--- config.mk ---
export PLATFORM = asap7
export DESIGN_NAME = ebr_sh_ctrl_flat
export DESIGN_NICKNAME = d
export VERILOG_FILES = /design/src/rtl/ebr_sh_ctrl_if.sv /design/src/rtl/ebr_sh_ctrl.sv /design/src/flat_wrapper.sv
export SDC_FILE = /design/constraint.sdc
export NUM_CORES = 1
export LEC_CHECK = 0
export ABC_AREA = 1
export BUFFER_PORTS_ARGS = -buffer_cell BUFx2_ASAP7_75t_R
export CAP_MARGIN = 30
export CELL_PAD_IN_SITES_DETAIL_PLACEMENT = 2
export CELL_PAD_IN_SITES_GLOBAL_PLACEMENT = 2
export CORE_AREA = 1 1 6.8 7
export CORNER = TC
export DETAILED_ROUTE_END_ITERATION = 8
export DIE_AREA = 0 0 7.8 8
export GPL_ROUTABILITY_DRIVEN = 0
export GPL_TIMING_DRIVEN = 1
export HOLD_SLACK_MARGIN = 15.0
export PLACE_DENSITY = 0.81
export SLEW_MARGIN = 40
export SYNTH_ARGS = -nofsm -noshare
export SYNTH_HDL_FRONTEND = slang
export SYNTH_SLANG_ARGS = --single-unit
export TNS_END_PERCENT = 100
--- constraint.sdc ---
# times in ps, capacitances in fF
create_clock -name clk -period 510 [get_ports clk]
set_clock_uncertainty 10 [all_clocks]
set_input_delay 51 -clock clk [delete_from_list [all_inputs] [get_ports clk]]
set_output_delay 51 -clock clk [all_outputs]
set_load 1 [all_outputs]
--- src/rtl/ebr_sh_ctrl_if.sv ---
// ebr_sh_ctrl_if: control/status bundle between ebr_sh_ctrl and the EBR delay-line bank
// EBR_SH_CTRL_STALL_EN adds the hold input
interface ebr_sh_ctrl_if #(parameter int SLOT_W = 5);
    logic              clr_req;
    logic              cen;
    logic              sh_rst;
    logic [SLOT_W-1:0] slot;
    logic              sync;
    logic              busy;
    logic              clr_ack;
`ifdef EBR_SH_CTRL_STALL_EN
    logic              hold;
    modport master (output clr_req, hold, input cen, sh_rst, slot, sync, busy, clr_ack);
    modport slave  (input clr_req, hold, output cen, sh_rst, slot, sync, busy, clr_ack);
`else
    modport master (output clr_req, input cen, sh_rst, slot, sync, busy, clr_ack);
    modport slave  (input clr_req, output cen, sh_rst, slot, sync, busy, clr_ack);
`endif
endinterface

--- src/rtl/ebr_sh_ctrl.sv ---
// ebr_sh_ctrl: clock-enable, slot counter and delay-line wipe controller for the EBR delay bank
// EBR_SH_CTRL_STALL_EN adds hold, which freezes the divider and suppresses cen
module ebr_sh_ctrl #(
    parameter int DIV      = 2,
    parameter int STAGES   = 32,
    parameter int SLOT_W   = 5,
    parameter int WIPE_LEN = 64
) (
    input logic          clk,
    input logic          rst,
    ebr_sh_ctrl_if.slave bus
);
    localparam int DW = DIV > 1 ? $clog2(DIV) : 1;
    localparam int WW = WIPE_LEN > 1 ? $clog2(WIPE_LEN) : 1;
    typedef enum logic [1:0] {WIPE_INIT, RUN, WIPE_REQ, ACK} state_t;
    state_t            state, state_nx;
    logic [DW-1:0]     div_cnt;
    logic [WW-1:0]     wipe_cnt, wipe_nx;
    logic [SLOT_W-1:0] slot;
    logic              cen, sh_rst, clr_ack, hold;
    logic              div_last, frame_end, wipe_last, wiping;
`ifdef EBR_SH_CTRL_STALL_EN
    assign hold = bus.hold;
`else
    assign hold = 1'b0;
`endif
    assign div_last  = div_cnt == DW'(DIV - 1);
    assign frame_end = slot == SLOT_W'(STAGES - 1);
    assign wipe_last = wipe_cnt == WW'(WIPE_LEN - 1);
    assign wiping    = state == WIPE_INIT || state == WIPE_REQ;
    always_comb begin
        state_nx = state;
        case (state)
            WIPE_INIT, WIPE_REQ: if (cen && wipe_last) state_nx = state == WIPE_INIT ? RUN : ACK;
            RUN:                 if (cen && frame_end && bus.clr_req) state_nx = WIPE_REQ;
            default:             state_nx = RUN;
        endcase
        wipe_nx = (wiping && cen) ? (wipe_last ? '0 : wipe_cnt + 1'b1) : wipe_cnt;
    end
    // Outputs are registered from the next state so the wipe edge lines up with the slot wrap.
    always_ff @(posedge clk or posedge rst) begin
        if (rst) begin
            state    <= WIPE_INIT;
            div_cnt  <= '0;
            wipe_cnt <= '0;
            slot     <= '0;
            cen      <= 1'b0;
            sh_rst   <= 1'b1;
            clr_ack  <= 1'b0;
        end else begin
            state    <= state_nx;
            div_cnt  <= hold ? div_cnt : (div_last ? '0 : div_cnt + 1'b1);
            wipe_cnt <= wipe_nx;
            slot     <= cen ? (frame_end ? '0 : slot + 1'b1) : slot;
            cen      <= !hold && div_last;
            sh_rst   <= state_nx == WIPE_INIT || state_nx == WIPE_REQ;
            clr_ack  <= state_nx == ACK;
        end
    end
    assign bus.cen     = cen;
    assign bus.sh_rst  = sh_rst;
    assign bus.slot    = slot;
    assign bus.sync    = slot == '0;
    assign bus.busy    = sh_rst;
    assign bus.clr_ack = clr_ack;
endmodule

--- src/flat_wrapper.sv ---
// flat-port wrapper written by rule: the top's interface ports become plain ports
module ebr_sh_ctrl_flat 
#(
    parameter int DIV      = 2,
    parameter int STAGES   = 32,
    parameter int SLOT_W   = 5,
    parameter int WIPE_LEN = 64
)
  (clk, rst, bus_clr_req, bus_cen, bus_sh_rst, bus_slot, bus_sync, bus_busy, bus_clr_ack);
  ebr_sh_ctrl_if #(.SLOT_W(SLOT_W)) bus_i ();
  input logic clk;
  input logic rst;
  input wire logic [$bits(bus_i.clr_req)-1:0] bus_clr_req;
  output wire logic [$bits(bus_i.cen)-1:0] bus_cen;
  output wire logic [$bits(bus_i.sh_rst)-1:0] bus_sh_rst;
  output wire logic [$bits(bus_i.slot)-1:0] bus_slot;
  output wire logic [$bits(bus_i.sync)-1:0] bus_sync;
  output wire logic [$bits(bus_i.busy)-1:0] bus_busy;
  output wire logic [$bits(bus_i.clr_ack)-1:0] bus_clr_ack;
  assign bus_i.clr_req = bus_clr_req;
  assign bus_cen = bus_i.cen;
  assign bus_sh_rst = bus_i.sh_rst;
  assign bus_slot = bus_i.slot;
  assign bus_sync = bus_i.sync;
  assign bus_busy = bus_i.busy;
  assign bus_clr_ack = bus_i.clr_ack;
  ebr_sh_ctrl #(.DIV(DIV), .STAGES(STAGES), .SLOT_W(SLOT_W), .WIPE_LEN(WIPE_LEN)) u_core (.clk(clk), .rst(rst), .bus(bus_i));
endmodule
--- asap7_excerpts/config.mk ---
# Excerpt of asap7/config.mk
# A value set with ?= is a default, which the design's own settings replace.
export DONT_USE_CELLS          = *x1p*_ASAP7* *xp*_ASAP7*
export DONT_USE_CELLS          += SDF* ICG*
export MIN_ROUTING_LAYER       ?= M2
export MIN_CLK_ROUTING_LAYER   ?= M4
export MAX_ROUTING_LAYER       ?= M7
--- asap7_excerpts/tech.lef ---
# Excerpt of asap7/lef/asap7_tech_1x_201209.lef
LAYER M2
  TYPE ROUTING ;
  DIRECTION HORIZONTAL ;
  WIDTH 0.018 ;
  PITCH 0.045 0.036 ;
END M2
LAYER M3
  TYPE ROUTING ;
  DIRECTION VERTICAL ;
  PITCH 0.036 ;
  WIDTH 0.018 ;
END M3
LAYER M4
  TYPE ROUTING ;
  DIRECTION HORIZONTAL ;
  PITCH 0.048 ;
  WIDTH 0.024 ;
END M4
LAYER M5
  TYPE ROUTING ;
  DIRECTION VERTICAL ;
  PITCH 0.048 ;
  WIDTH 0.024 ;
END M5
LAYER M6
  TYPE ROUTING ;
  DIRECTION HORIZONTAL ;
  PITCH 0.064 ;
  WIDTH 0.032 ;
END M6
LAYER M7
  TYPE ROUTING ;
  DIRECTION VERTICAL ;
  PITCH 0.064 ;
  WIDTH 0.032 ;
  TYPE ROUTING ;
  DIRECTION VERTICAL ;
END M7
# Excerpt of asap7/lef/asap7sc7p5t_28_R_1x_220121a.lef
SITE asap7sc7p5t
  CLASS CORE ;
  SIZE 0.054 BY 0.270 ;
END asap7sc7p5t
--- asap7_excerpts/setRC.tcl ---
# Excerpt of asap7/setRC.tcl
# Resistance in kohm and capacitance in fF, per um of wire. Final timing uses extracted values instead.
set_layer_rc -layer M2 -resistance 4.62311E-02 -capacitance 1.84542E-01
set_layer_rc -layer M3 -resistance 3.63251E-02 -capacitance 1.53955E-01
set_layer_rc -layer M4 -resistance 2.03083E-02 -capacitance 1.89434E-01
set_layer_rc -layer M5 -resistance 1.93005E-02 -capacitance 1.71593E-01
set_layer_rc -layer M6 -resistance 1.18619E-02 -capacitance 1.76146E-01
set_layer_rc -layer M7 -resistance 1.25311E-02 -capacitance 1.47030E-01
set_wire_rc -signal -resistance 3.23151E-02 -capacitance 1.73323E-01
set_wire_rc -clock -resistance 5.13971E-02 -capacitance 1.44549E-01
--- asap7_excerpts/cells.lib ---
/* An excerpt, not the whole library; the values are those that the flow read. It holds, for a
   selection of cell families, the type with the most instances after synthesis (run 1). Some cells
   of the worst setup path after layout (run 1) are included. Delay tables are given for some arcs
   of that path, cut to the rows and columns near its slews and loads. Further tables are examples,
   with their first few index points only. All files have the units and conditions of the first.
   Other cells, attributes and tables are omitted. */
/* asap7/lib/NLDM/asap7sc7p5t_INVBUF_RVT_TT_nldm_220122.lib.gz */
library (asap7sc7p5t_INVBUF_RVT_TT_nldm_211120) {
  delay_model : table_lookup;
  capacitive_load_unit (1,ff);
  leakage_power_unit : "1pW";
  time_unit : "1ps";
  voltage_unit : "1V";
  nom_temperature : 25;
  nom_voltage : 0.7;
  operating_conditions (PVT_0P7V_25C) {
    process : 1;
    temperature : 25;
    voltage : 0.7;
  }
  lu_table_template (delay_template_7x7_x1) {
    variable_1 : input_net_transition;
    variable_2 : total_output_net_capacitance;
  }
  cell (BUFx2_ASAP7_75t_R) {
    area : 0.0729;
    pin (Y) {
      direction : output;
      function : "A";
      timing () {
        related_pin : "A";
        timing_sense : positive_unate;
        timing_type : combinational;
        cell_rise (delay_template_7x7_x1) {
          index_1 ("10, 20, 40");
          index_2 ("1.44, 2.88");
          values ( \
            "18.9382, 22.2233", \
            "22.2077, 25.515", \
            "27.6291, 31.04" \
          );
        }
      }
    }
    pin (A) {
      direction : input;
      capacitance : 0.534279;
    }
  }
  cell (INVx1_ASAP7_75t_R) {
    area : 0.04374;
    leakage_power () {
      value : 51.1588;
    }
    pin (Y) {
      direction : output;
      function : "!A";
    }
    pin (A) {
      direction : input;
      capacitance : 0.619928;
    }
  }
}
/* asap7/lib/NLDM/asap7sc7p5t_SEQ_RVT_TT_nldm_220123.lib */
library (asap7sc7p5t_SEQ_RVT_TT_nldm_220123) {
  lu_table_template (delay_template_7x7) {
    variable_1 : input_net_transition;
    variable_2 : total_output_net_capacitance;
  }
  power_lut_template (passive_power_template_7x1) {
    variable_1 : input_transition_time;
  }
  cell (DFFASRHQNx1_ASAP7_75t_R) {
    area : 0.37908;
    leakage_power () {
      value : 288.555;
    }
    pin (QN) {
      direction : output;
      function : "IQN";
      timing () {
        related_pin : "CLK";
        timing_sense : non_unate;
        timing_type : rising_edge;
        cell_rise (delay_template_7x7) {
          index_1 ("20, 40");
          index_2 ("1.44, 2.88, 5.76, 11.52");
          values ( \
            "61.5683, 70.0939, 84.197, 108.496", \
            "67.1315, 75.668, 89.7751, 114.05" \
          );
        }
      }
    }
    pin (CLK) {
      direction : input;
      capacitance : 0.462899;
      internal_power () {
        when : "(!D * !RESETN * !SETN * !QN)";
        rise_power (passive_power_template_7x1) {
          index_1 ("5, 10");
          values ( \
            "0.267014, 0.264108" \
          );
        }
      }
    }
    pin (D) {
      direction : input;
      capacitance : 0.561679;
    }
    pin (RESETN) {
      direction : input;
      capacitance : 0.73979;
    }
    pin (SETN) {
      direction : input;
      capacitance : 1.07945;
    }
    ff (IQN,IQNN) {
      clear : "!SETN";
      clocked_on : "CLK";
      next_state : "!D";
      preset : "!RESETN";
    }
  }
}
/* asap7/lib/NLDM/asap7sc7p5t_SIMPLE_RVT_TT_nldm_211120.lib.gz */
library (asap7sc7p5t_SIMPLE_RVT_TT_nldm_211120) {
  lu_table_template (delay_template_7x7_x1) {
    variable_1 : input_net_transition;
    variable_2 : total_output_net_capacitance;
  }
  cell (AND2x2_ASAP7_75t_R) {
    area : 0.08748;
    pin (Y) {
      direction : output;
      function : "(A * B)";
      timing () {
        related_pin : "B";
        timing_sense : positive_unate;
        timing_type : combinational;
        cell_rise (delay_template_7x7_x1) {
          index_1 ("40, 80");
          index_2 ("1.44, 2.88, 5.76");
          values ( \
            "29.1856, 32.8519, 39.2134", \
            "35.9253, 39.6315, 46.0417" \
          );
        }
      }
    }
    pin (A) {
      direction : input;
      capacitance : 0.483326;
    }
    pin (B) {
      direction : input;
      capacitance : 0.526322;
    }
  }
  cell (AND4x1_ASAP7_75t_R) {
    area : 0.10206;
    pin (Y) {
      direction : output;
      function : "(A * B * C * D)";
      timing () {
        related_pin : "A";
        timing_sense : positive_unate;
        timing_type : combinational;
        cell_rise (delay_template_7x7_x1) {
          index_1 ("10, 20");
          index_2 ("0.72, 1.44");
          values ( \
            "27.5484, 31.7214", \
            "30.1695, 34.3027" \
          );
        }
      }
    }
    pin (A) {
      direction : input;
      capacitance : 0.59462;
    }
    pin (B) {
      direction : input;
      capacitance : 0.552521;
    }
    pin (C) {
      direction : input;
      capacitance : 0.549304;
    }
    pin (D) {
      direction : input;
      capacitance : 0.567779;
    }
  }
  cell (NOR2x2_ASAP7_75t_R) {
    area : 0.1458;
    leakage_power () {
      value : 164.126;
    }
    pin (Y) {
      direction : output;
      function : "(!A * !B)";
    }
    pin (A) {
      direction : input;
      capacitance : 1.93079;
    }
    pin (B) {
      direction : input;
      capacitance : 2.05083;
    }
  }
  cell (XOR2x2_ASAP7_75t_R) {
    area : 0.16038;
    leakage_power () {
      value : 239.295;
    }
    pin (Y) {
      direction : output;
      function : "(A * !B) + (!A * B)";
    }
    pin (A) {
      direction : input;
      capacitance : 0.920837;
    }
    pin (B) {
      direction : input;
      capacitance : 0.972031;
    }
  }
}
=== Yosys cells after proc, flatten, opt, wreduce, memory -nomap -nowiden ===
Index checks and enable logic that the tools add are counted.

* Latch bits: 0
* Memory bits (read-only): 0
* Register bits: 17
* RAM bits: 0
* Output and inout bits: 10
* Memories kept: 0

* Shift-type cells: 0
* Reduce and logical (&&, ||, !) cells: 10
* $lt $le $gt $ge: 0
* Multiply operators: 0
* Divide/modulo/power cells: 0
* Muxes and demuxes: 7
* $add $sub $neg: 3
* Equality and inequality tests: 6
* Bitwise operators: 0

{| class="wikitable"
|+ Operators by type and width
! kind !! count
|-
| adder 6 x 1 -> 6 bit, second input constant || 1
|-
| == test 2 bit, second input constant || 3
|-
| == test 6 bit, second input constant || 1
|-
| two-way mux 2 bit || 3
|-
| two-way mux 6 bit || 1
|-
| adder 5 x 1 -> 5 bit, second input constant || 1
|-
| == test 5 bit, second input constant || 1
|-
| logical NOT 5 bit || 1
|-
| two-way mux 5 bit || 1
|-
| logical AND 1 bit || 4
|-
| logical NOT 2 bit || 2
|-
| one-hot mux 2 bit (2 select lines) || 1
|-
| == test 2 x 1 -> 1 bit, second input constant || 1
|-
| logical OR 1 bit || 2
|-
| OR reduction 2 bit || 1
|-
| adder 1 bit, second input constant || 1
|-
| two-way mux 1 bit || 1
|}

=== Depth between registers and ports, before layout ===
Gate-level depths: netlist (run 1).

* Depth in word-level cells: 7
* Depth in mapped cells: 6

=== Worst setup path after synthesis (run 1) ===
OpenSTA, ideal clock, no wires.

* Kind: register -> register
* Start: register u_core.state[0]
* End: register u_core.wipe_cnt[5]
* Cell stages (with the launch flop): 6
* Buffers on the path: 0
* Data arrival time: 190.3 ps
* Period minus slack after synthesis: 219.2 ps
* Data required time: 481.1 ps
* Slack: 290.8 ps
* Library setup time: 18.9 ps
* Cell sequence: DFFASRHQNx1 -> INVx4 -> NOR2x2 -> NAND2x2 -> NOR2x2 -> XOR2x2

* Cells in the longest elaborated chain, start to end: 3

{| class="wikitable"
|+ RTL lines
! item !! RTL line !! source
|-
| from (decl) || ebr_sh_ctrl.sv:16 || <nowiki>state_t state, state_nx;</nowiki>
|-
| from (signal assigned) || ebr_sh_ctrl.sv:51 || <nowiki>state <= state_nx;</nowiki>
|-
| == test 2 bit / logical NOT 2 bit (equally long branches) || ebr_sh_ctrl.sv:30 || <nowiki>assign wiping = state == WIPE_INIT || state == WIPE_REQ;</nowiki>
|-
| logical OR 1 bit (*) || ebr_sh_ctrl.sv:30 ||
|-
| logical AND 1 bit (*) || ebr_sh_ctrl.sv:38 || <nowiki>wipe_nx = (wiping && cen) ? (wipe_last ? '0 : wipe_cnt + 1'b1) : wipe_cnt;</nowiki>
|-
| to (signal assigned) || ebr_sh_ctrl.sv:53 || <nowiki>wipe_cnt <= wipe_nx;</nowiki>
|-
| to (decl) || ebr_sh_ctrl.sv:18 || <nowiki>logic [WW-1:0] wipe_cnt, wipe_nx;</nowiki>
|}

Mark *: on every way between the ends. The rest lies on a longest branch, timed or not.
A chain may end at the register's enable or synchronous reset.

=== Worst setup path after layout (run 1) ===
* Start: register u_core.slot[1], in the netlist u_core.bus.slot[1]
* End: output port bus_sync

* Cells in the longest elaborated chain, start to end: 1

{| class="wikitable"
|+ RTL lines
! item !! RTL line !! source
|-
| from (decl) || ebr_sh_ctrl.sv:19 || <nowiki>logic [SLOT_W-1:0] slot;</nowiki>
|-
| from (signal assigned) || ebr_sh_ctrl.sv:54 || <nowiki>slot <= cen ? (frame_end ? '0 : slot + 1'b1) : slot;</nowiki>
|-
| logical NOT 5 bit || ebr_sh_ctrl.sv:63 || <nowiki>assign bus.sync = slot == '0;</nowiki>
|-
| to (decl) || flat_wrapper.sv:17 || <nowiki>output wire logic [$bits(bus_i.sync)-1:0] bus_sync;</nowiki>
|}

Every way passes these cells.

=== The excerpt's cells in the synthesized netlist (run 1) ===
{| class="wikitable"
|+ Cells by type
! cell !! count !! area (um^2)
|-
| DFFASRHQNx1 || 17 || 6.444
|-
| INVx1 || 15 || 0.656
|-
| XOR2x2 || 6 || 0.962
|-
| NOR2x2 || 6 || 0.875
|-
| AND2x2 || 2 || 0.175
|-
| AND4x1 || 1 || 0.102
|-
| BUFx2 || 1 || 0.073
|-
| types not in the excerpt (14) || 33 || 3.776
|-
| total || 81 || 13.064
|}

=== Worst setup path after layout (run 1), arc by arc ===
With extracted wires. A load is pins plus wire; the timer also models wire resistance, so a delay can differ from the table's value at that load.

* Kind: register -> output
* Clock arrival at the launching flip-flop: 44.0 ps

{| class="wikitable"
|+ Arcs
! cell !! timing arc !! edges !! wire delay to the input (ps) !! input slew (ps) !! output load (fF) !! arc delay (ps) !! arrival at the output (ps)
|-
| DFFASRHQNx1 || CLK->QN || rise->rise || 0.0 || 30.2 || 4.69 || 81.5 || 125.5
|-
| AND2x2 || B->Y || rise->rise || 0.6 || 56.9 || 1.45 || 32.0 || 158.2
|-
| AND4x1 || A->Y || rise->rise || 0.1 || 13.0 || 0.58 || 27.5 || 185.8
|-
| BUFx2 || A->Y || rise->rise || 0.0 || 13.9 || 1.23 || 19.7 || 205.5
|}

* Data arrival time: 205.6 ps
* Data required time: 449.0 ps
* Slack: 243.4 ps

==> results.sh, run 1 <==
export IMPL_status="finished, final reports clean"
export IMPL_yosysUniqueCellTypes=21
export IMPL_die_width_um=7.80
export IMPL_dr_wl_m4_um=11
export IMPL_cp_arrival_ps=206
export IMPL_period_share_pct=52.3
export IMPL_firstDrtPassIters=2
export IMPL_cts_num_sinks=17
export IMPL_power_leakage_nw=11.0
export IMPL_ctsResizeCount=0
export IMPL_fp_row_count=21
export IMPL_synthToLayoutAreaGrowth_pct=23.1
export IMPL_die_h_um=8
export IMPL_wl_m2_um=67
export IMPL_vias=691
export IMPL_slew_violations=0
export IMPL_cts_buffers=3
export IMPL_maxCapViolCount=0
export IMPL_pwr_share_comb_pct=4.4
export IMPL_grt_pass1_vias=760
export IMPL_cts_root_buf="BUFx2"
export IMPL_portBuffers=12
export IMPL_clkPwrFrac_pct=43.2
export IMPL_top_layer_used="M5"
export IMPL_fmax_mhz=3750
export IMPL_wire_per_inst_um=1.21
export IMPL_power_internal_mw=0.0324
export IMPL_fin_cells=154
export IMPL_fin_ws_ps=243
export IMPL_regArea_um2=6.44
export IMPL_startpoint="u_core.bus.slot[1]"
export IMPL_grt_overflow=0
export IMPL_final_cell_mix="DFFASRHQNx1, TIEHIx1, BUFx2, INVx1"
export IMPL_dp_slack_ps=284
export IMPL_first_iter_violations=26
export IMPL_worst_ep_required_time_ps=449
export IMPL_grt_max_degree=18
export IMPL_multi_input_area_um2=5.55
export IMPL_cp_max_fo=4
export IMPL_wl_um=186
export IMPL_rsz0062_at_grt="false"
export IMPL_synthCells=81
export IMPL_hold_path_class="input port to asynchronous set/reset pin"
export IMPL_route_m3_wl_um=97
export IMPL_grt_usage_pct=4.29
export IMPL_irDropWorstVdd_uv=1330
export IMPL_yosysWarnings=1
export IMPL_holdBufCountCts=0
export IMPL_coreArea_um2=32.5
export IMPL_start_util_pct=40.3
export IMPL_insertion_delay_ps=45
export IMPL_nets=116
export IMPL_min_period_ps=267
export IMPL_syn_area_um2=13.1
export IMPL_finalHoldViolCount=0
export IMPL_reg2reg_setup_slack_ps=279
export IMPL_postRouteAntennaNets=0
export IMPL_r2r_start="u_core.state[0]"
export IMPL_numPlacedInstances=150
export IMPL_hpwl_um=161
export IMPL_cts_tree="done"
export IMPL_diodes=0
export IMPL_critical_path_class="register to output port"
export IMPL_drive_gt1_share_pct=37.5
export IMPL_fillers=215
export IMPL_finalSetupViolations=0
export IMPL_timing_slew_headroom_pct=55.1
export IMPL_seq_area_frac_synth_pct=49.3
export IMPL_switching_power_mw=0.0138
export IMPL_p_per_area_nw_per_um2=2870
export IMPL_cp_start_kind="register"
export IMPL_clkTransAtPathRegs_ps=30
export IMPL_num_io_pins=13
export IMPL_grt_first_pass_wirelength_um=341
export IMPL_end_kind="output port"
export IMPL_switching_share_pct=29.8
export IMPL_p_seq_share_pct=52.4
export IMPL_die_area_um2=62.4
export IMPL_synth_avg_cell_area_um2=0.161
export IMPL_synth_seq_cells=17
export IMPL_tns_ps=0
export IMPL_reg2reg_to="u_core.wipe_cnt[5]"
export IMPL_clock_path_buffers=2
export IMPL_r2r_cells=5
export IMPL_vias_per_cell=4.49
export IMPL_postCtsSetupBuffers=0
export IMPL_post_route_drc_count=0
export IMPL_endpoint="bus_sync"
export IMPL_tightestPinTransition_ps=144
export IMPL_htree_num_levels=1
critical path, stage by stage (launching register included):
cell,delay [ps]
DFFASRHQNx1,82
AND2x2,32
AND4x1,28
BUFx2,20
flip-flops by register name, indices dropped and copies added (netlist names):
register,count
u_core.wipe_cnt,6
u_core.bus.slot,5
u_core.state,2
u_core.bus.busy,1
u_core.bus.cen,1
u_core.bus.clr_ack,1
u_core.div_cnt,1
per-layer routing:
metal / track usage [%] / vias to the layer above
M1: - / 277
M2: 9.13 / 380
M3: 8.52 / 22
M4: 1.29 / 12
M5: 2.19 / 0
M6: 0 / 0
M7: 0 / -
synth_stat cells:
library cell	n	area share (%)
OR2x2	1	0.67
NAND2x1	3	2.0
BUFx2	1	0.56
NOR2x1	6	4.0
XOR2x2	6	7.4
NAND2x2	5	5.6
AND2x2	2	1.3
OA21x2	1	0.78
DFFASRHQNx1	17	49
INVx2	2	0.89
NAND3x2	1	2.2
INVx4	2	1.3
NOR2x2	6	6.7
XOR2x1	1	1.3
NOR3x1	3	3.7
AND4x1	1	0.78
AOI21x1	3	2.7
OR3x1	1	0.67
INVx1	15	5.0
OAI21x1	3	2.7
TIEHIx1	1	0.33
power groups by stage:
stage	clock, mW	sequential [mW]	combinational, mW
2_1_floorplan	0	0.0250	0.00152
3_3_place_gp	0	0.0250	0.00201
3_5_place_dp	0	0.0250	0.00202
4_1_cts	0.0208	0.0242	0.00202
5_1_grt	0.0218	0.0242	0.00225
6_report	0.0200	0.0242	0.00202
kinds of logic (layout without fill, tap and decap cells):
| family | after synthesis | count (layout) | synth area share, % |
|---|---|---|---|
| xor+xnor | 7 | 7 | 8.71 |
| simple gates | 29 | 29 | 27.7 |
| buf+inv | 20 | 35 | 7.81 |
| other cells | 1 | 17 | 0.335 |
| flops | 17 | 17 | 49.3 |
| compound gates | 7 | 7 | 6.14 |
layout make-up:
cell class / count / share of cell area [%]
Tap cell: 42 / 7.62
Multi-Input combinational cell: 43 / 34.5
Sequential cell: 17 / 40.1
Tie cell: 17 / 4.62
Clock buffer: 4 / 1.81
Timing Repair Buffer: 12 / 5.44
Inverter: 19 / 5.89
stage by stage:
step / hold WS (ps) / utilization (%) / cell area (um2) / power [mW]
after floorplan: 34.5 / - / 13.8 / 0.0266
after global placement: 36.0 / 48.7 / 15.8 / 0.0270
after detailed placement: 36.3 / 48.7 / 15.8 / 0.0271
after CTS: 25.7 / 49.6 / 16.1 / 0.0470
after global routing: 27.8 / 49.6 / 16.1 / 0.0482
final: 24.3 / 49.6 / 16.1 / 0.0462
worst min path at each step:
stage / start / to / slack [ps]
floorplan: u_core.div_cnt / u_core.div_cnt / 34
global placement: u_core.div_cnt / u_core.div_cnt / 36
detailed placement: u_core.div_cnt / u_core.div_cnt / 36
CTS: rst / u_core.bus.slot[4] / 26
global route: rst / u_core.bus.slot[4] / 28
finish: rst / u_core.bus.slot[4] / 24
Note: power is estimated with default switching activity, not from simulation.
==> inputs of run 2 (changes only) <==
CORE_AREA = 1 1 6.9 7.1   (was 1 1 6.8 7)
DIE_AREA = 0 0 7.9 8.1   (was 0 0 7.8 8)
PLACE_DENSITY = 0.78   (was 0.81)
clock period = 270 ps   (was 510 ps; I/O delays follow)
==> run 2 against run 1 <==
Worst setup slack got worse by 210 ps. First-iteration DRC count decreased by 62%. Power increased by 91%. Register-to-register slack got worse by 240 ps. Sequential power increased by 89%. Die area increased by 2.5%. Core utilization decreased by 2.1 points. Clock power increased by 88%. Count of clock-buffer cells in the layout unchanged. Critical path depth unchanged. Global-route usage about the same. Largest cell class unchanged. Largest power group unchanged.
==> results.sh, run 2 (synthesis results as in run 1) <==
export IMPL_status="finished, final reports clean"
export IMPL_period_share_pct=89.4
export IMPL_path_delay_family="flip-flops"
export IMPL_start_util_pct=37.7
export IMPL_grt_pass1_vias=757
export IMPL_endpoint="bus_sync"
export IMPL_timing_hold_ws_ps=18.7
export IMPL_grt_usage_pct=4.32
export IMPL_clock_path_buffers=2
export IMPL_r2r_start="u_core.state[0]"
export IMPL_cp_arrival_ps=204
export IMPL_numPlacedInstances=153
export IMPL_drive_gt1_share_pct=39.7
export IMPL_largestRegisters="u_core.wipe_cnt (6), u_core.bus.slot (5), u_core.state (2)"
export IMPL_htree_num_levels=1
export IMPL_postRouteAntennaNets=0
export IMPL_path_cells="AND2x2, AND4x1, BUFx2"
export IMPL_num_io_pins=13
export IMPL_timing_slew_headroom_pct=75.3
export IMPL_startpoint="u_core.bus.slot[1]"
export IMPL_fin_ws_ps=28.7
export IMPL_clkTransAtPathRegs_ps=29
export IMPL_power_leakage_nw=11.4
export IMPL_fin_cells=160
export IMPL_rsz0062_at_grt="false"
export IMPL_die_h_um=8.10
export IMPL_portBuffers=12
export IMPL_first_iter_violations=10
export IMPL_slew_violations=0
export IMPL_min_period_ps=241
export IMPL_regMostFlops="u_core.wipe_cnt"
export IMPL_tightestPinTransition_ps=79.0
export IMPL_reg2reg_setup_slack_ps=37
export IMPL_power_mw=0.0884
export IMPL_cts_buffers=3
export IMPL_reg2reg_to="u_core.wipe_cnt[5]"
export IMPL_vias_per_cell=4.54
export IMPL_cts_root_buf="BUFx2"
export IMPL_irDropWorstVdd_uv=3140
export IMPL_fillers=225
export IMPL_dp_slack_ps=43.4
export IMPL_hpwl_um=167
export IMPL_p_per_area_nw_per_um2=5380
export IMPL_hold_path_class="input port to asynchronous set/reset pin"
export IMPL_grt_first_pass_wirelength_um=341
export IMPL_critical_path_class="register to output port"
export IMPL_tns_ps=0
export IMPL_end_kind="output port"
export IMPL_fp_row_count=22
export IMPL_vias=726
export IMPL_maxCapViolCount=0
export IMPL_coreArea_um2=34.6
export IMPL_cp_buffers_inverters=1
export IMPL_insertion_delay_ps=44
export IMPL_final_common_cell="BUFx2"
export IMPL_cts_tree="done"
export IMPL_wl_um=200
export IMPL_firstDrtPassIters=2
export IMPL_grt_overflow=0
export IMPL_cts_num_sinks=17
export IMPL_post_route_drc_count=0
export IMPL_path_depth=3
export IMPL_diodes=0
export IMPL_worst_path_max_delay_cell="DFFASRHQNx1"
export IMPL_finalSetupViolations=0
export IMPL_die_width_um=7.90
export IMPL_cp_max_fo=4
export IMPL_cp_start_kind="register"
export IMPL_grt_max_degree=10
export IMPL_slowest_delay_ps=80
export IMPL_finalHoldViolCount=0
export IMPL_wire_per_inst_um=1.25
export IMPL_fmax_mhz=4140
export IMPL_worst_ep_required_time_ps=233
export IMPL_largest_register_ffs=6
export IMPL_r2r_cells=5
export IMPL_synthToLayoutAreaGrowth_pct=25.9
export IMPL_nets=120
export IMPL_die_area_um2=64.0
export IMPL_final_cell_mix="BUFx2, DFFASRHQNx1, TIEHIx1, INVx1"
run 2: cell types whose count changed in the layout (fill, tap and decap cells not counted):
cell and change:
BUFx2 +3, BUFx3 +1
run 2: how the worst min path moves through the flow:
| stage | slack (ps) | endpoint |
|---|---|---|
| finish | 19 | u_core.bus.slot[1] |
| global route | 21 | u_core.bus.slot[0] |
| CTS | 16 | u_core.bus.slot[0] |
| detailed placement | 36 | u_core.div_cnt |
| global placement | 36 | u_core.div_cnt |
| floorplan | 31 | u_core.bus.cen |
run 2: tightest hold or removal path: stages:
cell	delay, ps
BUFx2	15
BUFx2	17
BUFx2	18
INVx1	33
run 2: area by class of cell:
type | count | area (um2) | area share, %
multi-input combinational | 43 | 5.55 | 33.8
tap | 44 | 1.28 | 7.80
timing repair buffer | 16 | 1.18 | 7.18
inverter | 19 | 0.948 | 5.76
clock buffer | 4 | 0.292 | 1.77
tie | 17 | 0.744 | 4.52
sequential | 17 | 6.44 | 39.2
run 2: stage by stage:
stage | utilization [%] | area [um2]
6_report | 47.5 | 16.4
5_1_grt | 47.5 | 16.4
4_1_cts | 47.5 | 16.4
3_5_place_dp | 46.0 | 15.9
3_3_place_gp | 46.0 | 15.9
2_1_floorplan | - | 13.8
run 2: where the power goes:
part | leakage (nW) | internal (mW) | switching [mW]
logic | 8.40 | 0.00125 | 0.00378
registers | 2.67 | 0.0457 | 0
clock network | 0.273 | 0.0151 | 0.0225
run 2: timing repair:
item | CTS | global route
resized for setup | 0 | 0
hold endpoints to repair | 9 | 0
hold buffers | 3 | 0
setup buffers | 0 | 0
run 2: metal layers:
metal	routed length [um]	vias up	GRT usage [%]
M4	13	9	1.35
M6	0	0	0
M2	77	408	9.18
M1	-	287	-
M5	6	0	1.58
M7	0	-	0
M3	102	22	8.98
